===== src/rtl/button_event_decoder.sv =====
// button_event_decoder
//   Classifies gestures on a debounced push-button level as SINGLE, DOUBLE or
//   LONG press and reports each one to the UART command/status logic.
//   All logic runs on the rising edge of slow_clk.
//
// Parameters
//   LONG_TICKS  high samples (including the rise sample) that make a LONG press, 2..255
//   GAP_TICKS   low samples (including the fall sample) that close a SINGLE press, 1..255
//
// Ports
//   slow_clk    in   1  divided clock
//   rst         in   1  asynchronous, active-high reset
//   pb_in       in   1  debounced button level, 1 = pressed
//   single_evt  out  1  one-cycle strobe: single press recognised
//   double_evt  out  1  one-cycle strobe: double press recognised
//   long_evt    out  1  one-cycle strobe: long press recognised
//   evt_code    out  2  last event, held: 00 none, 01 single, 10 double, 11 long
//   evt_count   out  8  events since reset, wraps 255 -> 0
//   busy        out  1  high while a gesture is in progress
module button_event_decoder #(
    parameter int unsigned LONG_TICKS = 40,
    parameter int unsigned GAP_TICKS  = 10
) (
    input  logic       slow_clk,
    input  logic       rst,
    input  logic       pb_in,
    output logic       single_evt,
    output logic       double_evt,
    output logic       long_evt,
    output logic [1:0] evt_code,
    output logic [7:0] evt_count,
    output logic       busy
);

    localparam int unsigned CNT_W = 8;
    localparam logic [CNT_W-1:0] CNT_MAX   = '1;
    localparam logic [CNT_W-1:0] LONG_LAST = CNT_W'(LONG_TICKS - 1);
    localparam logic [CNT_W-1:0] GAP_LAST  = CNT_W'(GAP_TICKS - 1);

    localparam logic [1:0] CODE_SINGLE = 2'b01;
    localparam logic [1:0] CODE_DOUBLE = 2'b10;
    localparam logic [1:0] CODE_LONG   = 2'b11;

    typedef enum logic [2:0] {
        IDLE   = 3'd0,
        PRESS1 = 3'd1,
        GAP    = 3'd2,
        PRESS2 = 3'd3,
        HOLD   = 3'd4
    } state_t;

    state_t           state_q;
    state_t           state_d;
    logic [CNT_W-1:0] cnt_q;
    logic [CNT_W-1:0] cnt_d;
    logic [CNT_W-1:0] cnt_inc_c;
    logic             pb_q;
    logic             rise_c;
    logic             fall_c;
    logic             single_c;
    logic             double_c;
    logic             long_c;
    logic             any_evt_c;
    logic [1:0]       code_c;

    // pb_q resets to 1 so a button held through reset needs a fresh press.
    assign rise_c    = pb_in & ~pb_q;
    assign fall_c    = ~pb_in & pb_q;
    assign cnt_inc_c = (cnt_q == CNT_MAX) ? cnt_q : cnt_q + CNT_W'(1);

    // State register and edge-detect history.
    always_ff @(posedge slow_clk or posedge rst) begin
        if (rst) begin
            state_q <= IDLE;
            cnt_q   <= '0;
            pb_q    <= 1'b1;
        end else begin
            state_q <= state_d;
            cnt_q   <= cnt_d;
            pb_q    <= pb_in;
        end
    end

    // Next-state and sample counter.
    always_comb begin
        state_d = state_q;
        cnt_d   = cnt_q;
        case (state_q)
            IDLE: begin
                if (rise_c) begin
                    state_d = PRESS1;
                    cnt_d   = CNT_W'(1);
                end
            end
            PRESS1: begin
                if (pb_in) begin
                    if (cnt_q == LONG_LAST) begin
                        state_d = HOLD;
                    end else begin
                        cnt_d = cnt_inc_c;
                    end
                end else if (GAP_TICKS == 1) begin
                    // The fall sample alone already closes the gap.
                    state_d = IDLE;
                end else begin
                    state_d = GAP;
                    cnt_d   = CNT_W'(1);
                end
            end
            GAP: begin
                if (rise_c) begin
                    state_d = PRESS2;
                    cnt_d   = CNT_W'(1);
                end else if (cnt_q == GAP_LAST) begin
                    state_d = IDLE;
                end else begin
                    cnt_d = cnt_inc_c;
                end
            end
            PRESS2: begin
                if (fall_c) begin
                    state_d = IDLE;
                end else if (cnt_q == LONG_LAST) begin
                    // A long second press is still reported as DOUBLE.
                    state_d = HOLD;
                end else begin
                    cnt_d = cnt_inc_c;
                end
            end
            HOLD: begin
                if (fall_c) begin
                    state_d = IDLE;
                end
            end
            default: begin
                state_d = IDLE;
                cnt_d   = '0;
            end
        endcase
    end

    // Event decisions derived from the transition being taken this cycle.
    always_comb begin
        single_c = 1'b0;
        double_c = 1'b0;
        long_c   = 1'b0;
        code_c   = CODE_SINGLE;
        case (state_q)
            PRESS1: begin
                long_c   = (state_d == HOLD);
                single_c = (state_d == IDLE);
            end
            GAP: begin
                single_c = (state_d == IDLE);
            end
            PRESS2: begin
                double_c = (state_d == IDLE) || (state_d == HOLD);
            end
            default: begin
                single_c = 1'b0;
            end
        endcase
        any_evt_c = single_c | double_c | long_c;
        if (long_c) begin
            code_c = CODE_LONG;
        end else if (double_c) begin
            code_c = CODE_DOUBLE;
        end
    end

    // Registered outputs.
    always_ff @(posedge slow_clk or posedge rst) begin
        if (rst) begin
            single_evt <= 1'b0;
            double_evt <= 1'b0;
            long_evt   <= 1'b0;
            evt_code   <= 2'b00;
            evt_count  <= '0;
            busy       <= 1'b0;
        end else begin
            single_evt <= single_c;
            double_evt <= double_c;
            long_evt   <= long_c;
            busy       <= (state_d != IDLE);
            if (any_evt_c) begin
                evt_code  <= code_c;
                evt_count <= evt_count + 8'd1;
            end
        end
    end

endmodule


===== config.mk =====
export PLATFORM = asap7
export DESIGN_NAME = button_event_decoder
export DESIGN_NICKNAME = d
export VERILOG_FILES = /design/src/rtl/button_event_decoder.sv
export SDC_FILE = /design/constraint.sdc
export NUM_CORES = 1
export LEC_CHECK = 0
export BUFFER_PORTS_ARGS = -buffer_cell BUFx2_ASAP7_75t_R
export CORE_UTILIZATION = 40
export CORNER = TC
export CTS_CLUSTER_DIAMETER = 8
export DETAILED_ROUTE_END_ITERATION = 7
export PLACE_DENSITY = 0.7
export SYNTH_ARGS = -nofsm -noshare
export SYNTH_HDL_FRONTEND = slang
export SYNTH_SLANG_ARGS = --single-unit

===== constraint.sdc =====
# times in ps, capacitances in fF
create_clock -name slow_clk -period 850 [get_ports slow_clk]
set_input_delay 127.5 -clock slow_clk [delete_from_list [all_inputs] [get_ports slow_clk]]
set_output_delay 127.5 -clock slow_clk [all_outputs]
set_load 5 [all_outputs]

Word-level counts from Yosys, hierarchy flattened
Cells that the tools add are included.
Widths: inputs -> output; s select.
- output and inout port bits: 14
- register bits after elaboration: 26
- input bits: 3
- memory bits (writable): 0
- bits in read-only memories: 0
- bits in latches: 0
- logic and storage cells: 56
- memories: 0
- multiplexer cells: 21
- bitwise operators: 7
- div/mod/pow operators: 0
- reductions and logical operators: 6
- equality and inequality tests: 11
- add/subtract/negate cells: 2
- multipliers: 0
- shift-type cells: 0
- $lt $le $gt $ge: 0
- operator list (operator ; number):
    $mux 8 ; 7
    $pmux 8 s5 ; 1
    $mux 3 ; 7
    $add 8x1->8 const B ; 2
    $pmux 3 s5 ; 1
    $eq 8x4->1 const B ; 1
    $eq 8x6->1 const B ; 1
    $eq 8x8->1 const B ; 1
    $eq 3x2->1 const B ; 2
    $eq 3x3->1 const B ; 2
    $logic_not 3->1 ; 2
    $mux 2 ; 2
    $ne 2x2->1 const B ; 2
    $reduce_and 4->1 ; 1
    $eq 3x1->1 const B ; 1
    $mux 1 ; 3
    $ne 3x3->1 const B ; 1
    $not 1->1 ; 3
    $reduce_bool 3->1 ; 1
    $and 1x1->1 ; 2
    $or 1x1->1 ; 2
    $reduce_or 2->1 ; 1
    $logic_or 1x1->1 ; 1

Depth between registers and ports, before layout
Gate-level depths: netlist of run 1.
- depth in word-level cells: 9
- gate-level depth with buffers: 8
- depth with buffers taken out: 6

Worst setup path before layout of run 1
OpenSTA, ideal clock, no wires.
- path kind: input port to flip-flop
- start point: input pb_in
- end point: register cnt_q[2]
- data arrival time: 347.6 ps
- setup time: 25.9 ps
- setup slack: 476.4 ps
- buffers on the path: 2
- data required time: 824.1 ps
- cell stages on the path: 8
- cells stage by stage: BUFx2 AO21x1 OR2x2 OA33x2 NAND2x1 BUFx2 NOR2x1 AOI21x1
- cells in the longest elaborated chain, start to end: 4
- elaborated cells between the ends (all ways): 10
- classes of those cells: eq/ne (3); mux (3); bitwise (3); reduce/logical (1)
- RTL lines (element ; RTL line ; text):
    start: declaration ; 26 ; input logic pb_in,
    $not 1->1 ; 68 ; assign fall_c = ~pb_in & pb_q;
    $and 1x1->1 ; 68 ;
    $ne 2x2->1 (no source line) ; n/a ;
    $reduce_and 4->1 (no source line) ; n/a ;
    end signal: assignment ; 79 ; cnt_q <= cnt_d;
    end: declaration ; 54 ; logic [CNT_W-1:0] cnt_q;
Several ways; a longest one is shown, not always the timed one.
A chain may end at the register's enable or synchronous reset.

Worst setup path in the final report of run 1
- start point: register cnt_q[0]
- end point: register evt_count[4]
- cells in the longest elaborated chain, start to end: 9
- elaborated cells between the ends (all ways): 16
- classes of those cells: eq/ne (3); mux (9); bitwise (2); reduce/logical (2)
- RTL lines (element ; RTL line ; text):
    $eq 8x6->1 or $eq 8x4->1 (tied branches) ; 97, 123, 114 ;
    $mux 3, on equally long branches ; 97, 123, 114 ;
    $mux 3, on equally long branches ; 121, 111, 96 ;
    $pmux 3 s5 (*) ; 88 ; case (state_q)
    $eq 3x3->1 or $logic_not 3->1 (tied branches) ; n/a ;
    $logic_or 1x1->1 ; 157 ; double_c = (state_d == IDLE) || (state_d == HOLD);
    $mux 1 ; 148 ; case (state_q)
    $or 1x1->1 ; 163 ; any_evt_c = single_c | double_c | long_c;
    $or 1x1->1 (*) ; 163 ;
    end signal: assignment ; 187 ; evt_count <= evt_count + 8'd1;
    end: declaration ; 31 ; output logic [7:0] evt_count,
Mark *: on every way between the ends. The rest lies on a longest branch, timed or not.

==> results of run 1 <==
==> flip-flops by register name, summed over array words and instances, names as in the netlist <==
| signal | count |
|---|---|
| double_evt | 1 |
| evt_count | 8 |
| busy | 1 |
| single_evt | 1 |
| long_evt | 1 |
| state_q | 3 |
| pb_q | 1 |
| evt_code | 2 |
| cnt_q | 8 |
==> cells in the mapped netlist, drive strengths merged <==
cell,number
AND5,1
DFFASRHQN,26
OR3,13
AOI21,4
AND2,7
AO21,8
OAI21,3
OA33,2
NAND2,4
OR4,6
OR5,2
NAND3,1
AOI211,2
NOR3,2
INV,26
BUF,9
AND3,5
OA21,8
OR2,7
AO33,1
OA211,2
XNOR2,7
NOR2,11
TIEHI,1
AO211,1
AND4,3
AO221,1
==> per-layer routing <==
layer | global-route usage | wire length [microns]
M7 | 0 | 0
M5 | 0.0130 | 7
M3 | 0.102 | 172
M2 | 0.122 | 146
M4 | 0.0184 | 32
M6 | 0 | 0
==> path summary, 6_finish.rpt <==
kind	from	to	slack, ps
min in group asynchronous	rst	evt_count[2]	99
setup reg to reg	cnt_q[0]	evt_count[4]	473
hold / removal	evt_count[7]	evt_count[7]	55
hold reg to reg	evt_count[7]	evt_count[7]	55
setup / recovery	cnt_q[0]	evt_count[4]	473
max in group asynchronous	rst	pb_q	702
==> power by group <==
group / switching [mW] / internal (mW)
sequential: 0.0138 / 0.0451
clock: 0.0106 / 0.00761
combinational: 0.0424 / 0.0324
total: 0.0668 / 0.0851
==> area by class of cell <==
type	count	area, sq um	share of cell area
Tie cell	26	1.14	0.0436
Inverter	26	1.14	0.0436
Multi-Input combinational cell	101	10.7	0.412
Tap cell	54	1.57	0.0603
Timing Repair Buffer	17	1.25	0.0480
Clock buffer	4	0.394	0.0151
Sequential cell	26	9.86	0.378
==> metrics by stage <==
step,util,hold slack [ps],setup slack (ps)
after floorplan,-,54.8,476
after global placement,0.473,57.0,436
after detailed placement,0.473,58.0,427
after CTS,0.480,55.3,476
after global routing,0.480,57.7,466
final,0.480,55.1,473
==> logic make-up after synthesis <==
group | share of synthesized area
compound gates | 0.166
xor+xnor | 0.0512
buf+inv | 0.0829
flops | 0.438
other cells | 0.00194
simple gates | 0.260
==> qor.txt, run 1 <==
family with the most delay on the worst path: simple AND/OR/NAND/NOR gates
first-pass GRT wire length: 615 microns
diode count: 0
per-cell routed wire length: 1.41 microns
horizontal die dimension: 9.50 microns
Hold Fails Final Rpt: 0
CTS Sinks: 26
Die Y: 9.50 microns
maximum clock rate: 2650 MHz
floorplan core area: 54.3 sq um
worst-skew pair later-pin latency: 51 ps
clk buf depth: 2
TritonRoute pass-1 iters: 2
logic depth of the worst setup path including buffers: 6
CTS-repair resized insts: 0
static leakage: 17.1 nW
Avg Vias per Cell: 6.13
final critical-path share of the clock period: 0.443
crit-path max cell delay: 98 ps
area after detailed placement: 25.7 sq um
unrepaired setup endpoints after global routing: no
final worst path period need: 377 ps
post-synthesis instance area: 22.5 sq um
Post-CTS Repair Setup Buffers: 0
Worst IR Drop VDD: 1.23 mV
Layout Cell Area excl Fill: 26.1 sq um
all-layer global routing usage: 0.0524
DIE AREA: 90.3 sq um
total power per unit cell area: 5820 nW/um^2
Top cell by count, worst path: OR4x1
worst setup path category: reg -> reg
initial drt markers: 19
classification of the worst-slack hold path: reg -> reg
number of antenna-violating nets in the routed design: 0
proportion of netlist area held by the largest area contributor: 0.438
total number of placement rows: 27
transition time at the pin with the least slew margin: 121 ps
count of maximum capacitance violations: 0
#FFs+latches synth: 26
Layout Skew: 4.84 ps
Crit Path Max Fanout: 9
Total Power: 0.152 mW
list of cells traversed by the critical path: OR4x1 > OR5x1 > OA33x2 > AO21x1 > OR4x1 > XNOR2x1
net count of the finished layout: 204
vias in the first global route: 1392
number of filler instances in the final layout: 289
maximum number of pins on one net before global-route repair: 27
number of pins with negative max-slew slack in the final report: 0
critical path capture point type: register
Final TNS setup: 0 ps
synth unique cells: 29
main area contributors after synthesis: DFFASRHQNx1, INVx1, OR3x1
count of non-filler cells in the finished layout: 254
worst hold path cell count: 1
initial core utilization: 0.414
routability-driven placement congestion ratio: 0.525
WP buf/inv: 0
Post-CTS Hold Buffers: 0
count of pins on the block boundary: 17
Inst Count DP: 250
Final Setup Violations: 0
CTS clk-pin slew, worst paths: 42 ps
quantity of I/O buffers inserted on ports: 16
Slew headroom: 0.620
half-perimeter wire length after detailed placement: 266 microns
length in cells of the worst reg-to-reg path: 6
startpoint type of the worst setup path: register
per-instance average area after synthesis: 0.138 sq um
buffer cell driving the clock tree root: BUFx2
number of instances in the synthesized netlist: 163
Crit path required time: 883 ps
fraction of the yosys area taken by sequential cells: 0.438
synthesis warning total: 1
H-Tree Level Count: 1
ratio of cells with drive above 1 in the final layout: 0.270
leading cell types in the layout, fill and taps excluded: INVx1, DFFASRHQNx1, TIEHIx1
number of buffers created by CTS: 3
area leader, netlist: DFFASRHQNx1
area growth from synthesis to final layout: 15.9%
outcome: finished clean
remaining global-route overflow: 0
TritonCTS clock tree: done
total length of routed wires: 359 microns
routed via count: 1558
detailed-route DRC error count: 0
cell with the largest stage delay on the worst path: DFFASRHQNx1
arrival time at the worst endpoint: 410 ps
Power figures use the tool's default switching activity.
==> run 2: changes to the inputs <==
--- a/config.mk
+++ b/config.mk
@@ -10,7 +10,7 @@
 export CORNER = TC
 export CTS_CLUSTER_DIAMETER = 8
 export DETAILED_ROUTE_END_ITERATION = 7
-export PLACE_DENSITY = 0.7
+export PLACE_DENSITY = 0.72
 export SYNTH_ARGS = -nofsm -noshare
 export SYNTH_HDL_FRONTEND = slang
 export SYNTH_SLANG_ARGS = --single-unit
==> constraint.sdc (replaced) <==
# times in ps, capacitances in fF
create_clock -name slow_clk -period 345 [get_ports slow_clk]
set_input_delay 51.75 -clock slow_clk [delete_from_list [all_inputs] [get_ports slow_clk]]
set_output_delay 51.75 -clock slow_clk [all_outputs]
set_load 5 [all_outputs]
==> qor.txt, run 2 (synthesis gave the netlist of run 1 again) <==
total length of routed wires: 381 microns (+6.1%)
Slew headroom: 0.733 (+0.112)
CTS Sinks: 26 (unchanged)
total power per unit cell area: 14200 nW/um^2 (+140%)
final critical-path share of the clock period: 0.941 (+0.498)
Final TNS setup: 0 ps (unchanged)
classification of the worst-slack hold path: in -> reg
half-perimeter wire length after detailed placement: 299 microns (+12%)
leading cell types in the layout, fill and taps excluded: INVx1, DFFASRHQNx1, TIEHIx1
buffer cell driving the clock tree root: BUFx2
TritonCTS clock tree: done
final worst setup slack: 20.4 ps (-453 ps)
terminus of the critical flop-to-flop path: evt_count[4]
detailed-route DRC error count: 0 (unchanged)
termination of the worst setup path: evt_count[4]
Crit Path Max Fanout: 4 (-5)
TritonRoute pass-1 iters: 4 (+2)
crit-path max cell delay: 74 ps (-25 ps)
number of filler instances in the final layout: 306 (+5.9%)
per-cell routed wire length: 1.43 microns (+1.3%)
outcome: finished clean
transition time at the pin with the least slew margin: 85.5 ps (-35.9 ps)
routed via count: 1593 (+2.2%)
count of maximum capacitance violations: 0 (unchanged)
list of cells traversed by the critical path: OR4x1 > OR5x1 > OA33x2 > AO21x1 > OR4x1 > XNOR2x1
wire length on M3: 189 microns (+9.9%)
worst-skew pair later-pin latency: 52 ps (+2 ps)
maximum clock rate: 3080 MHz (+16%)
number of antenna-violating nets in the routed design: 0 (unchanged)
initial drt markers: 73 (+54)
core utilization of the finished layout: 0.499 (+0.0185)
worst slack at placement: 21.8 ps (-405 ps)
arrival time at the worst endpoint: 364 ps (-45 ps)
Die Y: 9.50 microns (unchanged)
length in cells of the worst reg-to-reg path: 6 (unchanged)
Layout Skew: 5.58 ps (+0.745 ps)
flip-flop and latch area: 9.86 sq um (unchanged)
diode count: 0 (unchanged)
Post-CTS Repair Setup Buffers: 0 (unchanged)
reg-to-reg setup timing slack: 20 ps (-453 ps)
Top cell by count, worst path: OR4x1
floorplan core area: 54.3 sq um (unchanged)
ratio of cells with drive above 1 in the final layout: 0.311 (+0.0413)
all-layer global routing usage: 0.0559 (+0.00349)
number of buffers created by CTS: 3 (unchanged)
Total Power: 0.386 mW (+150%)
maximum number of pins on one net before global-route repair: 18 (-33%)
area occupied by multi-input gates: 10.7 sq um (unchanged)
routability-driven placement congestion ratio: 0.528 (+0.59%)
area growth from synthesis to final layout: 20.4%
M4 Routed Length: 41 microns (+28%)
wire length on M2: 142 microns (-2.7%)
CTS clk-pin slew, worst paths: 48 ps (+5 ps)
count of pins on the block boundary: 17 (unchanged)
initial core utilization: 0.414 (unchanged)
Post-CTS Hold Buffers: 0 (unchanged)
clk buf depth: 2 (unchanged)
worst setup path category: reg -> reg
quantity of I/O buffers inserted on ports: 16 (unchanged)
worst r2r src: cnt_q[0]
first-pass GRT wire length: 662 microns (+7.6%)
vias in the first global route: 1504 (+8.0%)
static leakage: 18.8 nW (+10%)
DIE AREA: 90.3 sq um (unchanged)
horizontal die dimension: 9.50 microns (unchanged)
unrepaired setup endpoints after global routing: no
final worst path period need: 325 ps (-52.2 ps)
CTS-repair resized insts: 0 (unchanged)
Worst IR Drop VDD: 3.20 mV (+160%)
remaining global-route overflow: 0 (unchanged)
number of pins with negative max-slew slack in the final report: 0 (unchanged)
cell with the largest stage delay on the worst path: DFFASRHQNx1
final-layout worst hold slack: 4.26 ps (-50.9 ps)
critical path capture point type: register
worst setup path startpoint: cnt_q[0]
H-Tree Level Count: 1 (unchanged)
Final Setup Violations: 0 (unchanged)
total number of placement rows: 27 (unchanged)
net count of the finished layout: 216 (+5.9%)
startpoint type of the worst setup path: register
Avg Vias per Cell: 5.99 (-2.4%)
Regs by FF count: cnt_q: 8 flops, evt_count: 8 flops, state_q: 3 flops
Crit path required time: 385 ps (-498 ps)
Hold Fails Final Rpt: 0 (unchanged)
run 2: worst min-delay path by stage:
stage,cells past startpoint,from,slack [ps],to
2_1_floorplan,0,pb_in,41,pb_q
6_report,1,pb_in,4,pb_q
3_5_place_dp,1,evt_count[7],57,evt_count[7]
4_1_cts,1,pb_in,6,pb_q
5_1_grt,1,pb_in,5,pb_q
3_3_place_gp,1,evt_count[7],57,evt_count[7]
run 2: where the power goes:
group	internal (mW)	total, mW	switching (mW)
clock	0.0103	0.0388	0.0285
combinational	0.0930	0.216	0.123
sequential	0.111	0.131	0.0203
run 2: routing by layer:
layer / global-route usage / part of all wire
M4: 0.0165 / 0.11
M6: 0 / 0
M7: 0 / 0
M2: 0.133 / 0.37
M5: 0.0120 / 0.018
M3: 0.110 / 0.50
run 2: cell type report:
type	instances	area share
multi-input combinational	101	0.396
clock buffer	3	0.00807
sequential	26	0.364
tie	26	0.0420
inverter	26	0.0420
timing repair buffer	29	0.0871
tap	54	0.0581
clock inverter	1	0.00269
run 2: metrics by stage:
step                instance area (sq um)  instances
floorplan                            23.6        188
global placement                     26.8        262
CTS                                  27.1        266
detailed placement                   26.8        262
global route                         27.1        266
finish                               27.1        266
run 2: critical path, delay by kind of cell, from the launching register on:
family / cells / cell delay, ps
xor+xnor: 1 / 14
simple gates: 3 / 144
flops: 1 / 74
compound gates: 2 / 79
==> run 3: changes to the inputs <==
--- a/config.mk
+++ b/config.mk
@@ -10,7 +10,7 @@
 export CORNER = TC
 export CTS_CLUSTER_DIAMETER = 8
 export DETAILED_ROUTE_END_ITERATION = 7
-export PLACE_DENSITY = 0.72
+export PLACE_DENSITY = 0.7
 export SYNTH_ARGS = -nofsm -noshare
 export SYNTH_HDL_FRONTEND = slang
 export SYNTH_SLANG_ARGS = --single-unit
==> qor.txt, run 3 (synthesis gave the netlist of run 1 again) <==
outcome: finished clean
count of non-filler cells in the finished layout: 263 (-1.1%)
final-layout worst hold slack: 5.22 ps (+0.956 ps)
diode count: 0 (unchanged)
Crit Path Max Fanout: 5 (+1)
Total Power: 0.391 mW (+1.5%)
first-pass GRT wire length: 609 microns (-8.0%)
final worst path period need: 330 ps (+5.50 ps)
count of maximum capacitance violations: 0 (unchanged)
transition time at the pin with the least slew margin: 96.1 ps (+10.6 ps)
routability-driven placement congestion ratio: 0.526 (-0.38%)
clk buf depth: 2 (unchanged)
Final Setup Violations: 0 (unchanged)
floorplan core area: 54.3 sq um (unchanged)
arrival time at the worst endpoint: 367 ps (+3 ps)
terminus of the critical flop-to-flop path: evt_count[4]
Inst Count DP: 259 (-1.1%)
power share of the combinational group: 0.549 (-0.010)
Regs by FF count: cnt_q: 8 flops, evt_count: 8 flops, state_q: 3 flops
area growth from synthesis to final layout: 19.4%
TritonRoute pass-1 iters: 4 (unchanged)
unrepaired setup endpoints after global routing: no
net count of the finished layout: 213 (-1.4%)
Layout Cell Area excl Fill: 26.9 sq um (-0.81%)
all-layer global routing usage: 0.0518 (-0.00407)
CTS-repair resized insts: 0 (unchanged)
Slew headroom: 0.700 (-0.0332)
final worst setup slack: 14.8 ps (-5.50 ps)
area after detailed placement: 26.5 sq um (-1.2%)
internal power of the cells: 0.222 mW (+3.5%)
Avg Vias per Cell: 5.75 (-3.9%)
CTS clk-pin slew, worst paths: 44 ps (-3 ps)
min-delay src: pb_in
startpoint type of the worst setup path: register
ratio of cells with drive above 1 in the final layout: 0.301 (-0.00989)
Clk network pwr share: 0.115 (+0.014)
count of pins on the block boundary: 17 (unchanged)
worst hold path cell count: 1 (unchanged)
worst setup path startpoint: cnt_q[5]
per-cell routed wire length: 1.38 microns (-3.4%)
worst-skew pair later-pin latency: 51 ps (-2 ps)
part of the power in registers: 0.336 (-0.004)
number of pins with negative max-slew slack in the final report: 0 (unchanged)
fraction of power spent switching nets: 0.433 (-0.0113)
half-perimeter wire length after detailed placement: 292 microns (-2.5%)
length in cells of the worst reg-to-reg path: 6 (unchanged)
hold-critical path endpoint: pb_q
critical path capture point type: register
core utilization of the finished layout: 0.495 (-0.00403)
Die Y: 9.50 microns (unchanged)
Hold Fails Final Rpt: 0 (unchanged)
TritonCTS clock tree: done
H-Tree Level Count: 1 (unchanged)
buffer cell driving the clock tree root: BUFx2
Worst IR Drop VDD: 3.18 mV (-0.75%)
worst r2r src: cnt_q[5]
detailed-route DRC error count: 0 (unchanged)
routed via count: 1513 (-5.0%)
number of buffers created by CTS: 3 (unchanged)
classification of the worst-slack hold path: in -> reg
Post-CTS Repair Setup Buffers: 0 (unchanged)
Crit path required time: 382 ps (-2 ps)
number of antenna-violating nets in the routed design: 0 (unchanged)
Post-CTS Hold Buffers: 0 (unchanged)
remaining global-route overflow: 0 (unchanged)
leading cell types in the layout, fill and taps excluded: INVx1, DFFASRHQNx1, TIEHIx1
net switching power of the design: 0.169 mW (-1.1%)
Final TNS setup: 0 ps (unchanged)
DIE AREA: 90.3 sq um (unchanged)
Layout Skew: 5.06 ps (-0.526 ps)
worst setup path category: reg -> reg
static leakage: 18.4 nW (-2.5%)
maximum clock rate: 3030 MHz (-1.7%)
reg-to-reg setup timing slack: 15 ps (-6 ps)
initial drt markers: 34 (-53%)
quantity of I/O buffers inserted on ports: 16 (unchanged)
horizontal die dimension: 9.50 microns (unchanged)
final critical-path share of the clock period: 0.957 (+0.0160)
worst slack at placement: 18.3 ps (-3.57 ps)
total number of placement rows: 27 (unchanged)
vias in the first global route: 1387 (-7.8%)
CTS Sinks: 26 (unchanged)
maximum number of pins on one net before global-route repair: 17 (-1)
total power per unit cell area: 14600 nW/um^2 (+2.3%)
total length of routed wires: 364 microns (-4.5%)
initial core utilization: 0.414 (unchanged)
run 3: final cells by class:
type	count	area (sq um)
fill	294	27.4
multi-input combinational	101	10.7
sequential	26	9.86
timing repair buffer	26	2.04
tap	54	1.57
inverter	26	1.14
tie	26	1.14
clock buffer	4	0.394
run 3: how the worst max path moves through the flow:
| stage | end | slack, ps |
|---|---|---|
| 6_report | evt_count[4] | 15 |
| 5_1_grt | evt_count[4] | 6 |
| 4_1_cts | evt_count[4] | 16 |
| 3_5_place_dp | evt_count[4] | 18 |
| 3_3_place_gp | evt_count[4] | 21 |
| 2_1_floorplan | evt_count[4] | 5 |
run 3: worst max-delay path, cell delays in order, from the launching register on:
cell and delay, ps:
DFFASRHQNx1 68, OR4x1 45, OR5x1 63, OA33x2 48, AO21x1 32, OR4x1 45, XNOR2x1 14
run 3: power by group through the flow:
stage	combinational, mW	sequential [mW]	clock [mW]
finish	0.215	0.131	0.0451
global route	0.225	0.134	0.0479
CTS	0.216	0.132	0.0457
detailed placement	0.215	0.135	0
global placement	0.214	0.134	0
floorplan	0.177	0.132	0
run 3: metal layers:
metal  track usage  up-vias  share of wire  wire, microns
M1               -      611              -              -
M2           0.127      829           0.42            154
M3          0.0993       62           0.47            171
M4          0.0142       11          0.082             30
M5          0.0115        0          0.019              7
M6               0        0              0              0
M7               0        -              0              0
